## src/rtl/cpu_seq_ctrl.sv

```systemverilog
// Multi-phase instruction sequencer. Owns the PC and the instruction register, runs the IMEM
// fetch handshake, strobes decode, gates register-file writes and resolves conditional branches.
module cpu_seq_ctrl #(
  parameter int              PC_W         = 32,
  parameter logic [PC_W-1:0] RESET_PC     = '0,
  parameter int              IMEM_TIMEOUT = 15
) (
  input  logic            clk,
  input  logic            rst,
  input  logic            run,
  output logic            imem_req,
  input  logic            imem_rdy,
  input  logic [31:0]     imem_data,
  output logic [PC_W-1:0] pc,
  output logic [31:0]     instr,
  output logic            dec_en,
  input  logic            allow_wr,
  input  logic [12:0]     jmp_addr,
  input  logic            br_taken,
  output logic            rf_we,
  output logic            halted,
  output logic [1:0]      fault,
  output logic [2:0]      state
);
  typedef enum logic [2:0] {
    IDLE   = 3'd0,
    FETCH  = 3'd1,
    DECODE = 3'd2,
    EXEC   = 3'd3,
    WB     = 3'd4,
    HALT   = 3'd5
  } state_t;

  localparam logic [6:0] OP_ALU     = 7'b0110011;
  localparam logic [6:0] OP_ALU_I   = 7'b0010011;
  localparam logic [6:0] OP_COND_BR = 7'b1100011;

  localparam logic [1:0] FLT_NONE     = 2'b00;
  localparam logic [1:0] FLT_ILLEGAL  = 2'b01;
  localparam logic [1:0] FLT_TIMEOUT  = 2'b10;
  localparam logic [1:0] FLT_MISALIGN = 2'b11;

  localparam int             CNT_W    = $clog2(IMEM_TIMEOUT + 1);
  localparam logic [CNT_W-1:0] CNT_LAST = CNT_W'(IMEM_TIMEOUT - 1);

  state_t            cur_state;
  state_t            state_next;
  logic [PC_W-1:0]   pc_next;
  logic [1:0]        fault_next;
  logic [CNT_W-1:0]  cnt;
  logic [CNT_W-1:0]  cnt_next;

  logic [6:0]        opcode;
  logic              is_alu;
  logic              is_br;
  logic              is_legal;
  logic [12:0]       jmp_even;
  logic [PC_W-1:0]   br_offset;
  logic [PC_W-1:0]   br_target;

  assign state     = cur_state;
  assign opcode    = instr[6:0];
  assign is_alu    = (opcode == OP_ALU) || (opcode == OP_ALU_I);
  assign is_br     = (opcode == OP_COND_BR);
  assign is_legal  = is_alu || is_br;

  // Branch offsets are halfword-granular: bit 0 is dropped before sign extension.
  assign jmp_even  = jmp_addr & 13'h1FFE;
  assign br_offset = {{(PC_W-13){jmp_even[12]}}, jmp_even};
  assign br_target = pc + br_offset;

  always_comb begin
    state_next = cur_state;
    pc_next    = pc;
    fault_next = fault;
    cnt_next   = cnt;
    case (cur_state)
      IDLE: begin
        if (run) state_next = FETCH;
      end
      FETCH: begin
        if (imem_rdy) begin
          state_next = DECODE;
          cnt_next   = '0;
        end else if (cnt == CNT_LAST) begin
          state_next = HALT;
          fault_next = FLT_TIMEOUT;
        end else begin
          cnt_next = cnt + 1'b1;
        end
      end
      DECODE: begin
        if (is_legal) begin
          state_next = EXEC;
        end else begin
          state_next = HALT;
          fault_next = FLT_ILLEGAL;
        end
      end
      EXEC: state_next = WB;
      WB: begin
        if (is_br && br_taken && br_target[1]) begin
          state_next = HALT;
          fault_next = FLT_MISALIGN;
        end else begin
          pc_next    = (is_br && br_taken) ? br_target : pc + PC_W'(4);
          state_next = run ? FETCH : IDLE;
        end
      end
      HALT: state_next = HALT;
      default: begin
        // Unreachable encodings are treated as a corrupted opcode path.
        state_next = HALT;
        fault_next = FLT_ILLEGAL;
      end
    endcase
  end

  // Strobes are registered from the next state so no input reaches them combinationally.
  always_ff @(posedge clk or posedge rst) begin
    if (rst) begin
      cur_state <= IDLE;
      pc        <= RESET_PC;
      instr     <= '0;
      fault     <= FLT_NONE;
      cnt       <= '0;
      imem_req  <= 1'b0;
      dec_en    <= 1'b0;
      rf_we     <= 1'b0;
      halted    <= 1'b0;
    end else begin
      cur_state <= state_next;
      pc        <= pc_next;
      fault     <= fault_next;
      cnt       <= cnt_next;
      if (cur_state == FETCH && imem_rdy) instr <= imem_data;
      imem_req  <= (state_next == FETCH);
      dec_en    <= (state_next == DECODE);
      rf_we     <= (state_next == WB) && is_alu && allow_wr;
      halted    <= (state_next == HALT);
    end
  end
endmodule

```

## config.mk

```make
export PLATFORM = asap7
export DESIGN_NAME = cpu_seq_ctrl
export DESIGN_NICKNAME = d
export VERILOG_FILES = /design/src/rtl/cpu_seq_ctrl.sv
export SDC_FILE = /design/constraint.sdc
export NUM_CORES = 1
export LEC_CHECK = 0
export BUFFER_PORTS_ARGS = -buffer_cell BUFx2_ASAP7_75t_R
export CAP_MARGIN = 20
export CORE_ASPECT_RATIO = 1.75
export CORE_MARGIN = 2
export CORE_UTILIZATION = 50
export CORNER = WC
export DETAILED_ROUTE_END_ITERATION = 10
export PLACE_DENSITY = 0.74
export REMOVE_ABC_BUFFERS = 1
export SYNTH_ARGS = -nofsm -noshare
export SYNTH_HDL_FRONTEND = slang
export SYNTH_SLANG_ARGS = --single-unit
```

## constraint.sdc

```tcl
# times in ps, capacitances in fF
create_clock -name clk -period 1094 [get_ports clk]
set_input_delay 218.8 -clock clk [delete_from_list [all_inputs] [get_ports clk]]
set_output_delay 218.8 -clock clk [all_outputs]
set_load 5 [all_outputs]
```

==> qor.txt, run 1 <==
Final Slew Violations = 0
DRC violations left = 0
Worst Setup Path Type = reg2reg
Clock Sinks = 76
Synthesis-stage register bit count = 76
Final clock skew = 7.01 ps
Top cell by count, worst path = OR4x1
Worst setup SP type = register
Clock Latency Late Sink = 96 ps
Design area = 101 um2
Gpl congestion = 0.585
Crit-path max cell delay = 129 ps
Final min period = 809 ps
Largest net degree at the start of global routing = 45
Area post-placement = 99.1 um2
Setup TNS = 0 ps
CTS Hold Bufs = 0
Post-CTS setup buffers = 0
Pre-CTS setup slack = 250 ps
Site Rows = 63
CP Cell Sequence = OR5x1, OR4x2, OR2x6, OR3x1, OR4x1, OR4x1, OR2x2, OR4x1, AO21x1, XNOR2x1
Worst Tran Pin Value = 254 ps
M2 usage = 14.0%
GRT Util Overall = 8.53%
Clk root buf = BUFx4
Most frequent cell after synthesis = INVx1
RSZ-0062 raised after global routing = no
Crit share post-route = 73.9%
Iter 0 DRT Violations = 253
Via density per instance = 7.00
Slew HR = 20.5%
Top FF cell, synth = DFFASRHQNx1
Layout fillers = 970
Unique masters post-synth = 40
Max_cap viols = 0
Remaining Overflow, GRT = 0
Hold Path Class = reg2reg
Nets@finish = 913
Setup crit end kind = register
Post-Route WL = 2.15 mm
Critical path peak fanout = 7
Post-CTS resize count = 0
CTS max path bufs = 2
1st-pass router iterations = 4
Initial core utilization = 51.6%
Area grow syn2layout = 16.4%
PD cells = 3620 nW/um2
First-pass GRT wire length = 3.32 mm
Worst EP arrival = 881 ps
Core footprint = 168 um2
Sequential area share after synthesis = 33.2%
Outcome = finished clean
Yosys warns = 1
Final setup viols = 0
Min Hold Slack = 99.2 ps
Share of the synthesized area in the top cell type = 33.2%
Final Hold Fails = 0
VDD IR max = 1.83 mV
Die H = 21.4 um
Leakage = 1050 nW
Average size of a mapped cell = 0.124 um2
FFs w/ async S/R, synth = 100%
Number of buffers created by CTS = 9
Grt peak-use layer = M3
Slowest-stage cell, CP = DFFASRHQNx1
CP required = 1167 ps
M4 global-route usage = 5.25%
Clock transition at the registers of the reported paths = 41 ps
Number of global-route vias before repair = 6,600
DP Wirelength = 1.66 mm
Buffers on Ports = 121
Inserted Diodes = 0
H-Tree Depth = 3
Post-route setup slack = 285 ps
M3 GRT Util = 19.0%
Io pins = 124
Die footprint = 299 um2
Routed Antenna Nets = 0
CTS tree = built
Cells after Synth = 702
Largest area contributor in the netlist = DFFASRHQNx1
Post-DR wirelength/cell = 2.17 um
Most frequent cells after synthesis = INVx1 (103), AO21x1 (85), DFFASRHQNx1 (76)
Share of the core filled with cells = 60.1%
Share of cells above drive strength 1 = 36.5%
Via count = 6,943
Synth Cell Area = 86.8 um2
Die W = 14.0 um
Total power = 366 uW
Top post-synthesis cells by area = DFFASRHQNx1 (33%), AO21x1 (8.6%), XNOR2x2 (7.9%)
Max Freq = 1240 MHz
Post-Place Cells = 976
Fin cells = 992
## report_power, final
part	leakage [nW]	total (mW)	internal (mW)	switching [mW]
Clock	28.1	0.0429	0.0171	0.0258
Sequential	195	0.108	0.0922	0.0153
Combinational	823	0.215	0.0938	0.120
Total	1050	0.366	0.203	0.161
## final timing paths
path                       slack (ps)  cells past startpoint         to  startpoint
setup / recovery                  285                     10     pc[31]       pc[2]
max in group asynchronous         719                      3     pc[24]         rst
hold / removal                     99                      2     pc[31]      pc[31]
hold reg to reg                    99                      2     pc[31]      pc[31]
min in group asynchronous         158                      2  instr[28]         rst
setup reg to reg                  285                     10     pc[31]       pc[2]
## flip-flops by register name (all words and copies together), names as in the netlist, 2 cells and up
signal,flops
cnt,4
state,3
pc,31
fault,2
instr,32
## critical path: cells and delay by family, from the launching register on
kind,cells,cell delay (ps)
xor gates and xnor gates,1,20
and+or+nand+nor,8,592
DFF,1,129
AOI/OAI and AO/OA,1,40
## final cells by class
cell class / count / area [um2] / area share (%)
Clock inverter: 6 / 0.758 / 0.751
Tie cell: 77 / 3.37 / 3.34
Tap cell: 126 / 3.67 / 3.64
Inverter: 103 / 4.53 / 4.49
Multi-Input combinational cell: 465 / 49.3 / 48.8
Sequential cell: 76 / 28.8 / 28.5
Clock buffer: 10 / 1.12 / 1.11
Timing Repair Buffer: 129 / 9.42 / 9.33
## cell families after synthesis
family / after synthesis / share of synthesized area [%]
adders and majority gates: 8 / 1.29
DFF: 76 / 33.2
buffers and inverters: 159 / 9.91
other: 2 / 0.101
and+or+nand+nor: 214 / 23.4
xor gates and xnor gates: 49 / 9.07
AOI/OAI and AO/OA: 194 / 23.1
## cell usage in the layout, fill, tap and decap left out, types with 4 or more instances in the layout
cell type,Yosys,routed
AND5x1,10,10
OA211x2,7,7
AND4x1,15,15
INVx1,103,102
TIEHIx1,1,76
XNOR2x2,43,43
AO22x1,4,4
BUFx4,0,9
DFFASRHQNx1,76,76
OR3x1,27,27
OR2x2,13,13
MAJx2,7,7
XOR2x2,5,5
OR4x1,24,24
AND2x2,26,26
AO32x1,6,6
AND3x1,23,23
NOR2x1,17,17
BUFx2,55,128
OAI21x1,13,13
OA21x2,61,61
AO21x1,85,84
OR5x1,12,12
NAND2x1,42,42
AOI21x1,4,4
## routing by layer
layer	part of all wire (%)	wire length, um
M7	0	0
M6	0	0
M5	4.6	100
M4	13	286
M3	54	1150
M2	28	611
No activity file was read; power rests on OpenSTA's default activity.
==> run 2: changes to the inputs <==
- PLACE_DENSITY: 0.74 -> 0.77
- clock period: 1094 -> 730 ps (I/O delays scaled with it)
==> qor.txt, run 2 (synthesized netlist as in run 1, its figures left out) <==
Final setup viols = 0 (unchanged)
Total power = 554 uW (+52%)
CP Cell Sequence = OR4x1, OR4x2, OR2x6, OR3x1, OR4x1, OR4x1, OR2x2, OR4x1, AO21x1, XNOR2x1
Max Freq = 1420 MHz (+14%)
CP required = 800 ps (-367 ps)
Share of cells above drive strength 1 = 38.3% (+1.8 points)
First-pass GRT wire length = 3.28 mm (-1.3%)
CTS max path bufs = 2 (unchanged)
Reg2reg setup slack = 23 ps (-262 ps)
Critical path peak fanout = 5 (-2)
Int Pwr = 310 uW (+52%)
RSZ-0062 raised after global routing = no
Outcome = finished clean
Commonest non-fill, non-tap cell in the layout = BUFx2
Area post-placement = 101 um2 (+2.1%)
Core footprint = 168 um2 (unchanged)
Post-Route WL = 2.13 mm (-1.2%)
Top flop regs = instr: 32 flops, pc: 31 flops, cnt: 4 flops
GRT Util Overall = 8.37% (-0.16 points)
Final clock skew = 8.11 ps (+1.10 ps)
Io pins = 124 (unchanged)
Worst Setup Path Type = reg2reg
Post-CTS setup buffers = 0 (unchanged)
Worst setup SP type = register
Sw Ratio = 43.9% (-0.24 points)
CTS tree = built
Setup crit end kind = register
Nets@finish = 940 (+3.0%)
VDD IR max = 2.67 mV (+46%)
Via density per instance = 6.87 (-1.9%)
Worst EP arrival = 777 ps (-105 ps)
Largest net degree at the start of global routing = 48 (+6.7%)
Max_cap viols = 0 (unchanged)
DP Wirelength = 1.66 mm (-0.16%)
Routed Antenna Nets = 0 (unchanged)
Number of buffers created by CTS = 9 (unchanged)
Site Rows = 63 (unchanged)
Clock share of power = 11.4% (-0.3 points)
Logic pwr share = 60.6% (+1.8 points)
Final Hold Fails = 0 (unchanged)
Via count = 6,997 (+0.78%)
Final min period = 707 ps (-102 ps)
Post-DR wirelength/cell = 2.09 um (-3.8%)
Commonest non-fill, non-tap cells in the layout = BUFx2 (151), INVx1 (102), AO21x1 (85), DFFASRHQNx1 (76), TIEHIx1 (76)
Clk root buf = BUFx4
Number of global-route vias before repair = 6,530 (-1.1%)
CTS Hold Bufs = 0 (unchanged)
Crit-path max cell delay = 111 ps (-19 ps)
Die W = 14.0 um (unchanged)
Top cell by count, worst path = OR4x1
Area grow syn2layout = 18.7%
Buffers on Ports = 121 (unchanged)
Hold Path Class = in2reg
Post-CTS resize count = 0 (unchanged)
H-Tree Depth = 3 (unchanged)
Leakage = 1090 nW (+4.1%)
Design area = 103 um2 (+2.0%)
Clock transition at the registers of the reported paths = 41 ps (about the same)
PD cells = 5380 nW/um2 (+49%)
M3 routed WL = 1.13 mm (-2.0%)
Final Slew Violations = 0 (unchanged)
M2 wire length = 624 um (+2.1%)
Number of flip-flops under the largest register name = 32 (unchanged)
Clock Sinks = 76 (unchanged)
1st-pass router iterations = 4 (unchanged)
Crit share post-route = 96.8% (+23 points)
Die footprint = 299 um2 (unchanged)
Iter 0 DRT Violations = 172 (-32%)
Sw power = 243 uW (+51%)
M4 routed WL = 291 um (+1.7%)
Inserted Diodes = 0 (unchanged)
Remaining Overflow, GRT = 0 (unchanged)
DRC violations left = 0 (unchanged)
Gpl congestion = 0.571 (-2.5%)
Clock Latency Late Sink = 96 ps (about the same)
Die H = 21.4 um (unchanged)
Biggest register = instr
Slew HR = 33.7% (+13 points)
Seq pwr share = 28.0% (-1.5 points)
Initial core utilization = 51.6% (unchanged)
Slowest-stage cell, CP = DFFASRHQNx1
Worst Tran Pin Value = 212 ps (-42.3 ps)
run 2: cell count changes in the layout (fill, tap and decap cells not counted), sizes merged:
cell  previous run  this run
BUF            139       166
run 2: area by class of cell:
| class | count | area (um2) |
|---|---|---|
| multi-input combinational | 465 | 49.3 |
| fill | 1003 | 65.1 |
| clock buffer | 10 | 1.09 |
| tie | 77 | 3.37 |
| inverter | 103 | 4.53 |
| clock inverter | 6 | 0.773 |
| timing repair buffer | 156 | 11.5 |
| tap | 126 | 3.67 |
| sequential | 76 | 28.8 |
run 2: worst paths after layout:
check | to | depth (start not counted) | from
min in group asynchronous | instr[14] | 2 | rst
max | pc[31] | 10 | pc[10]
min | instr[20] | 2 | imem_data[20]
max reg2reg | pc[31] | 10 | pc[10]
min reg2reg | pc[31] | 2 | pc[31]
max in group asynchronous | imem_req | 3 | rst
run 2: worst max-delay path, delay by kind of cell, from the launching register on:
kind,cells,cell delay [ps]
DFF,1,111
and+or+nand+nor,8,511
xor gates and xnor gates,1,19
AOI/OAI and AO/OA,1,40
run 2: metal layers:
layer	GRT usage (%)	vias up	part of all wire [%]
M2	14.6	3778	29
M3	18.8	457	53
M5	2.24	0	3.8
M4	4.83	77	14
M6	0	0	0
M1	-	2685	-
M7	0	-	0
run 2: stage by stage:
| stage | utilization (%) | instances | hold slack [ps] | setup slack, ps | TNS, ps |
|---|---|---|---|---|---|
| 5_1_grt | 61.3 | 1019 | 73.0 | 12.8 | 0 |
| 2_1_floorplan | - | 721 | 98.8 | -104 | -1179 |
| 3_5_place_dp | 60.2 | 1003 | 101 | 16.5 | 0 |
| 6_report | 61.3 | 1019 | 78.5 | 23.4 | 0 |
| 3_3_place_gp | 60.2 | 1003 | 99.9 | 15.7 | 0 |
| 4_1_cts | 61.3 | 1019 | 76.3 | 25.4 | 0 |
run 2: power by group through the flow:
stage | sequential (mW) | combinational (mW) | clock, mW
after floorplan | 0.161 | 0.255 | 0
after global placement | 0.157 | 0.333 | 0
after detailed placement | 0.158 | 0.336 | 0
after CTS | 0.155 | 0.337 | 0.0641
after global routing | 0.157 | 0.350 | 0.0668
final | 0.155 | 0.336 | 0.0634
==> run 3: changes to the inputs <==
- CORE_ASPECT_RATIO: 1.75 -> 1.25
==> qor.txt, run 3 (synthesized netlist as in run 1, its figures left out) <==
Outcome = finished clean
Biggest register = instr
GRT Util Overall = 8.39% (+0.017 points)
RSZ-0062 raised after global routing = no
Max Freq = 1400 MHz (-1.4%)
First-pass GRT wire length = 3.22 mm (-1.7%)
Leakage = 1090 nW (+0.24%)
Die footprint = 296 um2 (-1.2%)
Die H = 18.7 um (-13%)
Final clock skew = 7.54 ps (-0.568 ps)
Share of the core filled with cells = 61.3% (about the same)
PD cells = 5410 nW/um2 (+0.51%)
Inserted Diodes = 0 (unchanged)
Post-Place Cells = 985 (-1.8%)
Clock Latency Late Sink = 97 ps (+2 ps)
Via count = 7,054 (+0.81%)
Die W = 15.8 um (+13%)
Final Hold Fails = 0 (unchanged)
Final min period = 717 ps (+9.93 ps)
Clk root buf = BUFx4
Setup TNS = 0 ps (unchanged)
Core footprint = 168 um2 (-0.24%)
Top flop regs = instr: 32 flops, pc: 31 flops, cnt: 4 flops
Critical path peak fanout = 5 (unchanged)
Initial core utilization = 51.7% (+0.13 points)
Post-CTS setup buffers = 0 (unchanged)
Worst Setup Path Type = reg2reg
CTS tree = built
Commonest non-fill, non-tap cell in the layout = BUFx2
Pre-CTS setup slack = 22.5 ps (+6.02 ps)
Slew HR = 24.0% (-9.7 points)
Nets@finish = 942 (+0.21%)
Total power = 556 uW (+0.31%)
Design area = 103 um2 (-0.20%)
CTS max path bufs = 2 (unchanged)
Gpl congestion = 0.562 (-1.5%)
H-Tree Depth = 3 (unchanged)
CTS Hold Bufs = 0 (unchanged)
Routed Antenna Nets = 0 (unchanged)
Post-Route WL = 2.05 mm (-3.6%)
VDD IR max = 1.76 mV (-34%)
Remaining Overflow, GRT = 0 (unchanged)
Setup crit end kind = register
Worst Tran Pin Value = 243 ps (+31.1 ps)
Crit share post-route = 98.2% (+1.4 points)
Worst EP arrival = 786 ps (+9 ps)
Share of cells above drive strength 1 = 38.4% (+0.14 points)
DRC violations left = 0 (unchanged)
Buffers on Ports = 121 (unchanged)
Final Slew Violations = 0 (unchanged)
DP Wirelength = 1.58 mm (-4.7%)
Worst setup SP type = register
Commonest non-fill, non-tap cells in the layout = BUFx2 (154), INVx1 (102), AO21x1 (85), DFFASRHQNx1 (76), TIEHIx1 (76)
Io pins = 124 (unchanged)
Post-DR wirelength/cell = 2.05 um (-1.8%)
Area post-placement = 101 um2 (-0.50%)
1st-pass router iterations = 4 (unchanged)
Clock Sinks = 76 (unchanged)
Largest net degree at the start of global routing = 54 (+13%)
Iter 0 DRT Violations = 212 (+23%)
Max_cap viols = 0 (unchanged)
Hold Path Class = in2reg
Min Hold Slack = 73.0 ps (-5.51 ps)
Number of global-route vias before repair = 6,388 (-2.2%)
Fin cells = 1,001 (-1.8%)
Post-CTS resize count = 0 (unchanged)
Clock transition at the registers of the reported paths = 45 ps (+3 ps)
Via density per instance = 7.05 (+2.6%)
Number of flip-flops under the largest register name = 32 (unchanged)
Site Rows = 53 (-16%)
Area grow syn2layout = 18.5%
Final setup viols = 0 (unchanged)
CP required = 799 ps (about the same)
Number of buffers created by CTS = 9 (unchanged)
Post-route setup slack = 13.5 ps (-9.93 ps)
run 3: changes by cell type in the layout (fill, tap and decap cells not counted):
cell / previous run / this run
BUFx2: 151 / 154
BUFx6f: 1 / 0
BUFx8: 1 / 0
CKINVDCx5p33: 1 / 0
CKINVDCx6p67: 0 / 2
INVx3: 2 / 1
INVx4: 3 / 2
INVx6: 1 / 2
INVx8: 0 / 1
run 3: final timing paths:
kind	from	end	slack (ps)	cells past startpoint
max	pc[10]	pc[31]	13	10
min	allow_wr	rf_we	73	2
max reg2reg	pc[10]	pc[31]	13	10
min reg2reg	pc[31]	pc[31]	99	2
max in group asynchronous	rst	instr[0]	456	3
min in group asynchronous	rst	instr[12]	98	2
run 3: area by class of cell:
cell class / instances / area, um2
fill: 949 / 64.9
multi-input combinational: 465 / 49.3
sequential: 76 / 28.8
timing repair buffer: 158 / 11.6
inverter: 103 / 4.53
tie: 77 / 3.37
tap: 106 / 3.09
clock inverter: 7 / 1.25
clock buffer: 9 / 0.919
run 3: layer usage:
metal,global-route usage [%],wire (um)
M2,16.7,677
M3,16.8,989
M4,5.21,313
M5,2.39,68
M6,0,0
M7,0,0
run 3: worst max-delay path: stages (launching register included):
cell and delay, ps:
DFFASRHQNx1 115, OR4x1 84, OR4x2 81, OR2x6 47
OR3x1 53, OR4x1 71, OR4x1 73, OR2x2 44
OR4x1 59, AO21x1 41, XNOR2x1 19
run 3: where the power goes:
part	switching (mW)	internal (mW)
Sequential	0.0161	0.138
Clock	0.0427	0.0235
Combinational	0.187	0.147
